**src/rtl/robin_pkg.sv**
```systemverilog
// robin_pkg: command/reply byte codes and the FSM state type shared by serial_monitor.
// S_CSUM only exists when SERIAL_MONITOR_CHECKSUM_EN is defined.
package robin_pkg;

  localparam logic [7:0] CMD_WRITE = 8'h57;
  localparam logic [7:0] CMD_READ  = 8'h52;
  localparam logic [7:0] RSP_OK    = 8'h4B;
  localparam logic [7:0] RSP_BAD   = 8'h3F;
  localparam logic [7:0] RSP_CSUM  = 8'h45;

  typedef enum logic [3:0] {
    S_IDLE,
    S_AH,
    S_AL,
    S_LEN,
    S_WDATA,
`ifdef SERIAL_MONITOR_CHECKSUM_EN
    S_CSUM,
`endif
    S_RREQ,
    S_RWAIT,
    S_RSEND,
    S_ACK,
    S_ERR
  } state_t;

endpackage

```
**src/rtl/serial_monitor.sv**
```systemverilog
// serial_monitor: byte-stream 'W'/'R' command engine between the UART FIFOs and low memory.
// Build option SERIAL_MONITOR_CHECKSUM_EN adds a trailing mod-256 checksum byte to writes.
//
// state   | meaning
// IDLE    | wait for command byte
// AH/AL   | address high / low byte
// LEN     | length byte (0 = 256)
// WDATA   | one memory write per received byte
// CSUM    | trailing checksum byte (checksum build only)
// RREQ    | present read address
// RWAIT   | memory read latency
// RSEND   | push read byte to TX
// ACK     | push write reply
// ERR     | flag bad command, push '?'
module serial_monitor #(
  parameter int ADDR_WIDTH = 13
) (
  input  logic                  clk,
  input  logic                  reset_n,
  input  logic                  rx_empty,
  input  logic [7:0]            rx_data,
  output logic                  rx_read,
  input  logic                  tx_full,
  output logic [7:0]            tx_data,
  output logic                  tx_write,
  output logic [ADDR_WIDTH-1:0] mem_addr,
  output logic [7:0]            mem_wdata,
  output logic                  mem_we,
  input  logic [7:0]            mem_rdata,
  output logic                  busy,
  output logic                  cmd_error
);
  import robin_pkg::*;

  state_t                  state, state_nxt;
  logic                    is_write, is_write_nxt;
  logic [ADDR_WIDTH-1:0]   addr, addr_nxt;
  logic [8:0]              count, count_nxt;
  logic                    rx_read_nxt, tx_write_nxt, mem_we_nxt, busy_nxt, cmd_error_nxt;
  logic [7:0]              tx_data_nxt, mem_wdata_nxt;
  logic [ADDR_WIDTH-1:0]   mem_addr_nxt;
  logic                    rx_ok, tx_ok;
`ifdef SERIAL_MONITOR_CHECKSUM_EN
  logic [7:0]              sum, sum_nxt;
  logic                    csum_ok, csum_ok_nxt;
`endif

  // Gating on our own previous strobe keeps pops/pushes at least one cycle apart.
  assign rx_ok = !rx_empty && !rx_read;
  assign tx_ok = !tx_full && !tx_write;

  always_comb begin
    state_nxt     = state;
    is_write_nxt  = is_write;
    addr_nxt      = addr;
    count_nxt     = count;
    rx_read_nxt   = 1'b0;
    tx_write_nxt  = 1'b0;
    tx_data_nxt   = tx_data;
    mem_we_nxt    = 1'b0;
    mem_addr_nxt  = mem_addr;
    mem_wdata_nxt = mem_wdata;
    cmd_error_nxt = 1'b0;
`ifdef SERIAL_MONITOR_CHECKSUM_EN
    sum_nxt       = sum;
    csum_ok_nxt   = csum_ok;
`endif
    case (state)
      S_IDLE: if (rx_ok) begin
        rx_read_nxt = 1'b1;
`ifdef SERIAL_MONITOR_CHECKSUM_EN
        sum_nxt = 8'h00;
`endif
        if (rx_data == CMD_WRITE) begin
          is_write_nxt = 1'b1;
          state_nxt    = S_AH;
        end else if (rx_data == CMD_READ) begin
          is_write_nxt = 1'b0;
          state_nxt    = S_AH;
        end else begin
          state_nxt = S_ERR;
        end
      end
      S_AH: if (rx_ok) begin
        rx_read_nxt                 = 1'b1;
        addr_nxt[ADDR_WIDTH-1:8]    = rx_data[ADDR_WIDTH-9:0];
        state_nxt                   = S_AL;
      end
      S_AL: if (rx_ok) begin
        rx_read_nxt   = 1'b1;
        addr_nxt[7:0] = rx_data;
        state_nxt     = S_LEN;
      end
      S_LEN: if (rx_ok) begin
        rx_read_nxt = 1'b1;
        count_nxt   = (rx_data == 8'd0) ? 9'd256 : {1'b0, rx_data};
        state_nxt   = is_write ? S_WDATA : S_RREQ;
      end
      S_WDATA: if (rx_ok) begin
        rx_read_nxt   = 1'b1;
        mem_we_nxt    = 1'b1;
        mem_addr_nxt  = addr;
        mem_wdata_nxt = rx_data;
        addr_nxt      = addr + 1'b1;
        count_nxt     = count - 9'd1;
`ifdef SERIAL_MONITOR_CHECKSUM_EN
        sum_nxt       = sum + rx_data;
        if (count == 9'd1) state_nxt = S_CSUM;
`else
        if (count == 9'd1) state_nxt = S_ACK;
`endif
      end
`ifdef SERIAL_MONITOR_CHECKSUM_EN
      S_CSUM: if (rx_ok) begin
        rx_read_nxt = 1'b1;
        csum_ok_nxt = (rx_data == sum);
        state_nxt   = S_ACK;
      end
`endif
      S_RREQ: begin
        mem_addr_nxt = addr;
        state_nxt    = S_RWAIT;
      end
      S_RWAIT: state_nxt = S_RSEND;
      // mem_addr is held while stalled, so mem_rdata stays valid here.
      S_RSEND: if (tx_ok) begin
        tx_write_nxt = 1'b1;
        tx_data_nxt  = mem_rdata;
        addr_nxt     = addr + 1'b1;
        count_nxt    = count - 9'd1;
        state_nxt    = (count == 9'd1) ? S_IDLE : S_RREQ;
      end
      S_ACK: if (tx_ok) begin
        tx_write_nxt = 1'b1;
`ifdef SERIAL_MONITOR_CHECKSUM_EN
        tx_data_nxt  = csum_ok ? RSP_OK : RSP_CSUM;
`else
        tx_data_nxt  = RSP_OK;
`endif
        state_nxt    = S_IDLE;
      end
      S_ERR: if (tx_ok) begin
        tx_write_nxt  = 1'b1;
        tx_data_nxt   = RSP_BAD;
        cmd_error_nxt = 1'b1;
        state_nxt     = S_IDLE;
      end
      default: state_nxt = S_IDLE;
    endcase
    busy_nxt = (state_nxt != S_IDLE);
  end

  always_ff @(posedge clk or negedge reset_n) begin
    if (!reset_n) begin
      state     <= S_IDLE;
      is_write  <= 1'b0;
      addr      <= '0;
      count     <= 9'd0;
      rx_read   <= 1'b0;
      tx_write  <= 1'b0;
      tx_data   <= 8'h00;
      mem_we    <= 1'b0;
      mem_addr  <= '0;
      mem_wdata <= 8'h00;
      busy      <= 1'b0;
      cmd_error <= 1'b0;
`ifdef SERIAL_MONITOR_CHECKSUM_EN
      sum       <= 8'h00;
      csum_ok   <= 1'b0;
`endif
    end else begin
      state     <= state_nxt;
      is_write  <= is_write_nxt;
      addr      <= addr_nxt;
      count     <= count_nxt;
      rx_read   <= rx_read_nxt;
      tx_write  <= tx_write_nxt;
      tx_data   <= tx_data_nxt;
      mem_we    <= mem_we_nxt;
      mem_addr  <= mem_addr_nxt;
      mem_wdata <= mem_wdata_nxt;
      busy      <= busy_nxt;
      cmd_error <= cmd_error_nxt;
`ifdef SERIAL_MONITOR_CHECKSUM_EN
      sum       <= sum_nxt;
      csum_ok   <= csum_ok_nxt;
`endif
    end
  end

endmodule

```
**config.mk**
```make
export PLATFORM = asap7
export DESIGN_NAME = serial_monitor
export DESIGN_NICKNAME = d
export VERILOG_FILES = /design/src/rtl/robin_pkg.sv /design/src/rtl/serial_monitor.sv
export SDC_FILE = /design/constraint.sdc
export NUM_CORES = 1
export LEC_CHECK = 0
export BUFFER_PORTS_ARGS = -buffer_cell BUFx2_ASAP7_75t_R
export CORE_MARGIN = 1
export CORE_UTILIZATION = 58
export CORNER = BC
export CTS_CLUSTER_SIZE = 24
export DETAILED_ROUTE_END_ITERATION = 12
export PLACE_DENSITY = 0.81
export SLEW_MARGIN = 20
export SYNTH_ARGS = -nofsm -noshare
export SYNTH_HDL_FRONTEND = slang
export SYNTH_SLANG_ARGS = --single-unit
```
**constraint.sdc**
```tcl
# times in ps, capacitances in fF
create_clock -name clk -period 220 [get_ports clk]
set_input_delay 22 -clock clk [delete_from_list [all_inputs] [get_ports clk]]
set_output_delay 22 -clock clk [all_outputs]
set_load 2 [all_outputs]
```
# Word-level counts from Yosys, hierarchy flattened
# Index checks and enable logic that the tools add are counted.
# op_classes
mul	0
addsub	2
n_eq_ne	19
n_div	0
n_reduce_logical	25
n_bitwise	0
mux	38
magnitude_cmp	0
n_shift	0
# op_table
op	n
$pmux W8 S3	2
$mux W4	10
$mux W13	3
$mux W9	4
$pmux W4 S9	1
$mux W8	4
$pmux W9 S3	1
$pmux W13 S2	1
$eq A4 B3 Y1 const B	4
$eq A8 B7 Y1 const B	2
$reduce_and A4 Y1	4
$pmux W5 S3	1
$ne A2 B2 Y1 const B	7
$add A13 B1 Y13 const B	1
$reduce_bool A3 Y1	4
$eq A9 B1 Y1 const B	1
$mux W1	9
$sub A9 B1 Y9 const B	1
$eq A4 B2 Y1 const B	2
$eq A4 B4 Y1 const B	2
$logic_not A8 Y1	1
$mux W5	1
$reduce_or A5 Y1	1
$eq A4 B1 Y1 const B	1
10 further kinds	16
# totals
input_bits	20
n_memories	0
latchBits	0
rom_bits	0
ramBits	0
wordCells	97
ff_bits	61

# Depth between registers and ports, before layout
# Gate-level depths: netlist of run 1.
# depth
depth_word	6
mapped_depth	8
ltp_nobuf	6

# Worst setup path after synthesis of run 1
# No wires, ideal clock.
# synth_path
kind	register to register
startpoint	register state[0]
endpoint	register count[0]
arrival_time_ps	189.6
path_stages_with_launch	8
required_ps	205.3
path_slack_ps	15.7
cell_sequence	DFFASRHQNx1 -> BUFx3 -> NOR2x1 -> AND4x1 -> OA222x2 -> BUFx3 -> OA211x2 -> AO21x1
# synth_between
elab_chain_len	3
word_cells_on_any_way	9
classes_between	6 x eq/ne; 1 x mux; 2 x reduce/logical
# synth_lines
element	line_no	source
start, declared	serial_monitor.sv:35	state_t state, state_nxt;
start signal, assigned	serial_monitor.sv:172	state <= state_nxt;
$eq A4 B3 Y1 or $eq A4 B2 Y1 (tied branches)	serial_monitor.sv:68	case (state)
$ne A2 B2 Y1 (no source line) or $reduce_bool A3 Y1 (tied branches)	n/a	
$reduce_and A4 Y1 (no source line)	n/a	
end signal, assigned	serial_monitor.sv:175	count <= count_nxt;
end, declared	serial_monitor.sv:38	logic [8:0] count, count_nxt;
# Parallel ways exist; a longest one is shown, timed or not.
# A chain may end at the register's enable or synchronous reset.

# Worst setup path after layout of run 1
# Same ends and word-level chain as after synthesis.

==> summary.md, run 1 <==
| Metric | Value |
|---|---|
| CTS HTree Levels | 3 |
| Slew Limit Headroom | 66.4% |
| Num CTS Buffers | 9 |
| Status | finished clean |
| Adder-cell area share of the yosys netlist | 0% |
| Routability cong. | 0.551 |
| Count of final setup violators | 0 |
| Worst Path Arrival | roughly 250 ps |
| Post-synth top area cell | DFFASRHQNx1 |
| Overall routing resource usage | under 10% |
| Distinct cells, synth | approximately 40 |
| Logic depth of the worst register-to-register path | 6 |
| # DRC | 0 |
| Rows | 34 |
| Total wire length | roughly 1000 microns |
| Clock skew | 4.31 ps |
| Final instance area | 63.1 sq um |
| Diode count | 0 |
| Max-slew violations | 0 |
| Die height | 11.5 microns |
| M3 Wirelength | 507 microns |
| FF-to-FF Start | state[0] |
| Number of cells after detailed placement | about 560 |
| Final-report hold violation count | 0 |
| Multi-input logic area | 24.4 sq um |
| CORE AREA | 86.8 sq um |
| Largest net degree at the start of global routing | 33 |
| Setup TNS | 0 ps |
| CP cell instances | BUFx3 > NOR2x1 > AND4x1 > OA222x2 > OA211x2 > AO21x1 |
| Sink Count | between 60 and 70 |
| First-pass DRT Iterations | 4 |
| Util after Layout | 72.8% |
| R2r setup slk | around 5.1 ps |
| Register area share after synthesis | 44.0% |
| Fraction of registers with async set/reset | 100% |
| Hold path cells | 3 |
| Vias in the first global route | 3583 |
| M2 wire length | 353 microns |
| Detail Route Antenna Nets | 0 |
| Final Instance Count excl. Fillers | 586 |
| Dpl cell area | between 60 and 70 sq um |
| Clock latency on the worst-skew pair | 46 ps |
| Wire per inst | 1.79 microns |
| Fillers | 476 |
| Worst R2R End | count[0] |
| Root Driver | BUFx2 |
| Sink of the worst hold path | mem_wdata[5] |
| Area grow syn2layout | 20.2% |
| DR vias/cell | slightly below 7 |
| CP Buf/Inv Count | 1 |
| Syn avg cell area | around 0.14 sq um |
| Commonest non-fill, non-tap cell in the layout | BUFx2 |
| Vias | 4073 |
| Post-Synthesis Cells | between 300 and 400 |
| HP Start | rx_data[5] |
| Synth Flop Type | DFFASRHQNx1 |
| Crit end category | flip-flop |
| Hold Path Class | primary input to flip-flop |
| Gr ovfl total | 0 |
| Largest family of logic cells by synthesized area | compound AO/OA/AOI/OAI gates |
| Die area | about 130 sq um |
| RSZ-0062 raised after global routing | false |
| Number of setup buffers added after CTS | 0 |
| YS warnings | 1 |
| Area of the mapped netlist | about 53 sq um |
| Worst-path fanout max | 11 |
| MaxCap Viol Count | 0 |
| Clock transition at the registers of the reported paths | 24 ps |
| I/O Pins | 54 |
| Critical path required time | 252 ps |
| Area contributors post-synth | DFFASRHQNx1 (44%), AO21x1 (7.2%), OA21x2 (5.8%) |
| #FFs+latches synth | 61 |
| Peak VDD IR | roughly 11 mV |
| Leak | just over 30 nW |
| TritonCTS clock tree | built |
| Crit path max-delay cell type | DFFASRHQNx1 |
| Die X | 11.5 microns |
| M4 WL | 142 microns |
| Hpwl dp | between 700 and 800 microns |
| Most frequent cells in the layout | BUFx2 (72), DFFASRHQNx1 (61), TIEHIx1 (61) |
| Tmin final | 215 ps |
| Register area | 23.1 sq um |
| Share of cells above drive strength 1 | 31.5% |
| CP startpoint kind | flip-flop |
| First-pass GRT wire length | 1690 microns |
| # nets final | 534 |
| Synth top area share | 44.0% |
| Worst-margin pin slew | 108 ps |
| Complex-gate fraction of the synthesized area | 25.7% |
| Tcrit/Tclk final | slightly below 100% |
| CTS Buffer Depth | 2 |
| DRT iter0 DRCs | 111 |
| Initial core utilization | 60.5% |
| Simple-gate share of the synthesized area | just under 20% |
| Input/output buffers | 53 |
| CP Class | flip-flop to flip-flop |
| Delay-heaviest family, CP | compound AO/OA/AOI/OAI gates |
| PwrDens | roughly 41000 nW/um^2 |
| Crit path largest cell delay | 50 ps |
| Xor/xnor share of the synthesized area | less than 1% |
| F_max | 4650 MHz |
==> what timing repair did <==
action | in CTS | in global routing
endpoints found under the setup margin | 0 | 1
hold buffers | 8 | 2
gates resized for setup | 0 | 0
hold endpoints to repair | 39 | 2
==> metal layers <==
layer / vias up / part of all wire (%) / global-route usage, %
M7: - / 0 / 0
M6: 0 / 0.19 / 0
M5: 2 / 4.1 / 3.74
M4: 52 / 14 / 2.90
M3: 341 / 48 / 18.6
M2: 2157 / 34 / 23.0
M1: 1521 / - / -
==> stage by stage <==
stage          hold slack [ps]  power (W)  worst slack [ps]
3_5_place_dp              37.8    0.00231              12.2
5_1_grt                  0.792    0.00270             0.627
4_1_cts                   1.06    0.00261              7.05
3_3_place_gp              37.7    0.00229              15.0
6_report                  2.68    0.00262              5.06
2_1_floorplan             5.10    0.00206              15.7
==> worst min-delay path, cell delays in order <==
cell and delay, ps:
BUFx2 15, AND3x1 12, AO21x1 12
==> kinds of logic (layout without fill, tap and decap cells) <==
kind of cell    after synthesis  count (layout)
simple gates                112             112
buf+inv                      86             158
other cells                   1              61
compound gates              123             123
flops                        61              61
xor+xnor                      3               3
==> Yosys cell counts (all sizes together), types with 4 or more instances <==
cell and number:
DFFASRHQN 61, INV 59, AO21 43, OA21 30, BUF 27, NAND2 23
AND3 22, OR3 15, AND2 11, NOR2 11, AOI21 10, AND4 9
OAI21 8, OAI22 8, AO22 7, OR2 7, AND5 6, OR4 5
AO32 4
==> state kept, by name (all words and copies together), names as in the netlist <==
name / count
rx_read: 1
addr: 13
is_write: 1
cmd_error: 1
state: 4
count: 9
mem_addr: 13
mem_wdata: 8
tx_data: 8
busy: 1
tx_write: 1
mem_we: 1
==> power by group <==
part / switching (W) / internal (W) / total [W]
clock network: 0.000156 / 0.000151 / 0.000307
logic: 0.000791 / 0.000694 / 0.00148
registers: 0.000139 / 0.000689 / 0.000828
==> cell type report <==
type                       count  area share (%)
clock buffer                  13            2.24
clock inverter                 2           0.277
inverter                      59            4.18
multi-input combinational    238            38.7
sequential                    61            36.6
tap                           68            3.14
tie                           61            4.23
timing repair buffer          84            10.6
==> worst max path at each step <==
stage / startpoint / to / slack [ps] / cells past startpoint
final: state[0] / count[0] / 5 / 6
after global routing: state[0] / count[0] / 0.6 / 6
after CTS: state[0] / count[0] / 7 / 6
after detailed placement: state[0] / count[0] / 12 / 6
after global placement: state[0] / count[0] / 15 / 6
after floorplan: state[0] / count[0] / 16 / 7
(Power assumes the default switching activity.)
==> run 2, diff against run 1 <==
--- a/config.mk
+++ b/config.mk
@@ -12,6 +12,7 @@
 export CTS_CLUSTER_SIZE = 24
 export DETAILED_ROUTE_END_ITERATION = 12
 export PLACE_DENSITY = 0.81
+export REMOVE_ABC_BUFFERS = 1
 export SLEW_MARGIN = 20
 export SYNTH_ARGS = -nofsm -noshare
 export SYNTH_HDL_FRONTEND = slang
==> summary.md, run 2 (synthesis results as in run 1) <==
| Metric | Value |
|---|---|
| Status | finished, violations left |
| Failing checks | negative hold slack |
| Root Driver | BUFx2 |
| Leak | 30.7 nW |
| Post-CTS Resized | 0 |
| # nets final | approximately 530 |
| Max-slew violations | 0 |
| Rows | 34 |
| Routability cong. | 0.555 |
| Vias | approximately 4k |
| Slew Limit Headroom | 78.5% |
| Die height | 11.5 microns |
| Diode count | 0 |
| Crit end category | flip-flop |
| Final-report hold violation count | 7 |
| Commonest non-fill, non-tap cell in the layout | BUFx2 |
| Wire per inst | 1.83 microns |
| Detail Route Antenna Nets | 0 |
| Number of setup buffers added after CTS | 0 |
| First-pass DRT Iterations | 4 |
| Worst-margin pin slew | 68.7 ps |
| PwrDens | about 42000 nW/um^2 |
| Die X | 11.5 microns |
| DRT iter0 DRCs | 143 |
| CP startpoint kind | flip-flop |
| Most frequent cells in the layout | BUFx2 (71), DFFASRHQNx1 (61), TIEHIx1 (61) |
| Peak VDD IR | 13.1 mV |
| Initial core utilization | 60.5% |
| Worst Path Arrival | 243 ps |
| Area grow syn2layout | 20.1% |
| CTS HTree Levels | 3 |
| Tmin final | 210 ps |
| Logic depth of the worst register-to-register path | 6 |
| Hold Path Class | primary input to asynchronous set/reset pin |
| DR vias/cell | 7.05 |
| Worst-path fanout max | 13 |
| Die area | 133 sq um |
| CORE AREA | 86.8 sq um |
| Top flop regs | addr: 13 flops, mem_addr: 13 flops, count: 9 flops |
| Clock latency on the worst-skew pair | 46 ps |
| Setup TNS | 0 ps |
| Hold Slack | -0.895 ps |
| Overall routing resource usage | 9.92% |
| Critical path required time | 253 ps |
| CP Class | flip-flop to flip-flop |
| First-pass GRT wire length | between 1500 and 2000 microns |
| MaxCap Viol Count | 0 |
| # DRC | 0 |
| CTS Buffer Depth | 2 |
| Num CTS Buffers | 9 |
| Input/output buffers | 53 |
| I/O Pins | between 50 and 60 |
| # hold bufs at CTS | 9 |
| Largest net degree at the start of global routing | 41 |
| F_max | 4760 MHz |
| TritonCTS clock tree | built |
| Clock transition at the registers of the reported paths | between 20 and 30 ps |
| Hpwl dp | between 700 and 800 microns |
| RSZ-0062 raised after global routing | false |
| Clock skew | slightly above 4 ps |
| Count of final setup violators | 0 |
| Share of cells above drive strength 1 | 31.2% |
| Util after Layout | 72.7% |
| Fillers | 480 |
| Vias in the first global route | 3688 |
| Total wire length | about 1100 microns |
| Gr ovfl total | 0 |
| Tcrit/Tclk final | 95.5% |
| Sink Count | 61 |
run 2: final cells by class:
cell class | count | area, sq um | area share, %
repair buffers | 82 | 6.62 | 10.5
tie cells | 61 | 2.67 | 4.23
well taps | 68 | 1.98 | 3.14
clock buffers | 13 | 1.47 | 2.33
clock inverters | 2 | 0.160 | 0.254
multi-input cells | 238 | 24.4 | 38.7
flip-flops and latches | 61 | 23.1 | 36.7
inverters | 59 | 2.64 | 4.18
run 2: final timing paths:
| check | start | to | slack [ps] |
|---|---|---|---|
| setup / recovery | state[2] | count[0] | 10 |
| max in group asynchronous | reset_n | state[2] | 192 |
| min in group clk | mem_rdata[0] | tx_data[0] | 1 |
| setup reg to reg | state[2] | count[0] | 10 |
| hold / removal | reset_n | mem_addr[9] | -0.9 |
| hold reg to reg | count[8] | count[8] | 38 |
run 2: routing by layer:
metal / vias to the layer above / wire, microns / global-route usage, %
M7: - / 0 / 0
M1: 1519 / - / -
M5: 0 / 30 / 2.41
M6: 0 / 0 / 0
M3: 340 / 519 / 19.2
M2: 2216 / 370 / 24.4
M4: 44 / 148 / 2.75
run 2: power by group:
group / leakage, nW / switching, W / internal, W
logic: 22.4 / 0.000795 / 0.000691
registers: 7.07 / 0.000139 / 0.000689
clock network: 1.27 / 0.000155 / 0.000161
total: 30.7 / 0.00109 / 0.00154
run 2: metrics by stage:
step / setup slack (ps) / power (W) / area [sq um] / instances / hold WS, ps
2_1_floorplan: -77.0 / 0.00196 / 52.9 / 419 / 5.10
3_3_place_gp: 16.5 / 0.00229 / 60.8 / 560 / 34.3
3_5_place_dp: 14.6 / 0.00231 / 60.8 / 560 / 34.5
4_1_cts: 11.2 / 0.00262 / 63.1 / 584 / 0.892
5_1_grt: 4.59 / 0.00271 / 63.1 / 584 / 0.103
6_report: 9.89 / 0.00263 / 63.1 / 584 / -0.895
run 2: critical path, cell delays in order (launching register included):
cell	delay (ps)
DFFASRHQNx1	45
BUFx3	24
AND2x2	24
AND4x1	25
OA222x2	41
OA211x2	25
AO21x1	11
==> run 3, diff against run 2 <==
--- a/config.mk
+++ b/config.mk
@@ -12,6 +12,7 @@
 export CTS_CLUSTER_SIZE = 24
 export DETAILED_ROUTE_END_ITERATION = 12
 export PLACE_DENSITY = 0.81
+export RECOVER_POWER = 50
 export REMOVE_ABC_BUFFERS = 1
 export SLEW_MARGIN = 20
 export SYNTH_ARGS = -nofsm -noshare
==> summary.md, run 3 (synthesis results as in run 1) <==
| Metric | Value |
|---|---|
| Worst-path fanout max | 13 |
| Number of setup buffers added after CTS | 0 |
| Logic depth of the worst register-to-register path | 6 |
| Hold Path Class | primary input to flip-flop |
| CP Class | flip-flop to flip-flop |
| Slew Limit Headroom | 58.7% |
| Critical path required time | 253 ps |
| Rows | 34 |
| DRT iter0 DRCs | between 100 and 150 |
| I/O Pins | 54 |
| Worst setup startpoint | state[2] |
| Clock skew | a little under 4 ps |
| Dpl cell area | 60.8 sq um |
| Clock transition at the registers of the reported paths | ~25 ps |
| Crit end category | flip-flop |
| RSZ-0062 raised after global routing | false |
| Detail Route Antenna Nets | 0 |
| Sink of the worst hold path | tx_data[0] |
| Num CTS Buffers | 9 |
| Gr ovfl total | 0 |
| CP startpoint kind | flip-flop |
| M3 Wirelength | 521 microns |
| Vias | 4119 |
| CTS Buffer Depth | 2 |
| CORE AREA | 86.8 sq um |
| Final instance area | 63.0 sq um |
| Status | finished clean |
| CTS HTree Levels | 3 |
| DR vias/cell | 7.05 |
| Wire per inst | 1.83 microns |
| Die height | 11.5 microns |
| Die X | ~12 microns |
| M2 wire length | around 370 microns |
| Sink Count | between 60 and 70 |
| Fillers | 480 |
| FF-to-FF Start | state[2] |
| # nets final | 532 |
| Initial core utilization | 60.5% |
| Largest net degree at the start of global routing | 41 |
| Root Driver | BUFx2 |
| Setup slack after layout | 8.92 ps |
| Share of cells above drive strength 1 | 31.2% |
| Dpl ws | 14.6 ps |
| Tcrit/Tclk final | between 90% and 100% |
| Crit path largest cell delay | about 45 ps |
| First-pass GRT wire length | 1740 microns |
| Hpwl dp | 785 microns |
| # hold bufs at CTS | 9 |
| M4 WL | between 150 and 200 microns |
| Tmin final | 211 ps |
| Post-CTS Resized | 0 |
| Top routing layer in use | M5 |
| HP Start | mem_rdata[0] |
| Overall routing resource usage | about 9.9% |
| CP cell instances | BUFx3 > AND2x2 > AND4x1 > OA222x2 > OA211x2 > AO21x1 |
| Peak VDD IR | approximately 13 mV |
| R2r setup slk | 9 ps |
| Hold path cells | 3 |
| Most frequent cells in the layout | BUFx2 (72), DFFASRHQNx1 (61), TIEHIx1 (61) |
| Crit path max-delay cell type | DFFASRHQNx1 |
| TritonCTS clock tree | built |
| Diode count | 0 |
| Routability cong. | 0.555 |
| MaxCap Viol Count | 0 |
| Final-report hold violation count | 0 |
| F_max | 4740 MHz |
| Max-slew violations | 0 |
| # DRC | 0 |
| Total wire length | 1070 microns |
| Worst-margin pin slew | 132 ps |
| Clock latency on the worst-skew pair | about 46 ps |
| Area grow syn2layout | 20.0% |
| Input/output buffers | 53 |
| Worst Path Arrival | 244 ps |
| Count of final setup violators | 0 |
| PwrDens | 41700 nW/um^2 |
| Vias in the first global route | 3688 |
| Die area | around 130 sq um |
| Leak | 30.7 nW |
| Commonest non-fill, non-tap cell in the layout | BUFx2 |
| Top flop regs | addr: 13 flops, mem_addr: 13 flops, count: 9 flops |
| Worst R2R End | count[0] |
| First-pass DRT Iterations | 4 |
## run 3: cell count changes in the layout (fill, tap and decap cells not counted)
cell	delta
BUFx2	+1
BUFx6f	-1
## run 3: worst max path at each step
stage	end	cells past startpoint
detailed placement	count[0]	6
floorplan	count[5]	5
finish	count[0]	6
global placement	count[0]	6
global route	count[0]	6
CTS	count[0]	6
## run 3: where the power goes
part / total, W / internal [W] / switching (W)
sequential: 0.000827 / 0.000689 / 0.000139
clock: 0.000316 / 0.000161 / 0.000155
combinational: 0.00149 / 0.000691 / 0.000795
total: 0.00263 / 0.00154 / 0.00109
## run 3: per-stage QoR
stage | setup TNS, ps | hold WS [ps] | std cells | power (W) | util [%]
floorplan | -1273 | 5.10 | 419 | 0.00196 | -
global placement | 0 | 34.3 | 560 | 0.00229 | 70.1
detailed placement | 0 | 34.5 | 560 | 0.00231 | 70.1
CTS | 0 | 0.892 | 584 | 0.00262 | 72.7
global route | 0 | 0.103 | 584 | 0.00271 | 72.6
finish | 0 | 1.11 | 584 | 0.00263 | 72.6
## run 3: critical path: cells and delay by family, from the launching register on
kind	cells	cell delay (ps)
buf+inv	1	24
compound gates	3	77
flops	1	45
simple gates	2	49
## run 3: area by class of cell
| type | instances | area [sq um] | area share (%) |
|---|---|---|---|
| clock buffers | 13 | 1.47 | 2.34 |
| clock inverters | 2 | 0.160 | 0.255 |
| inverters | 59 | 2.64 | 4.19 |
| multi-input cells | 238 | 24.4 | 38.8 |
| flip-flops and latches | 61 | 23.1 | 36.7 |
| well taps | 68 | 1.98 | 3.15 |
| tie cells | 61 | 2.67 | 4.23 |
| repair buffers | 82 | 6.55 | 10.4 |
## run 3: metal layers
metal	global-route usage [%]	vias to the layer above
M1	-	1518
M3	19.2	363
M5	2.41	0
M4	2.75	44
M6	0	0
M2	24.4	2194
M7	0	-
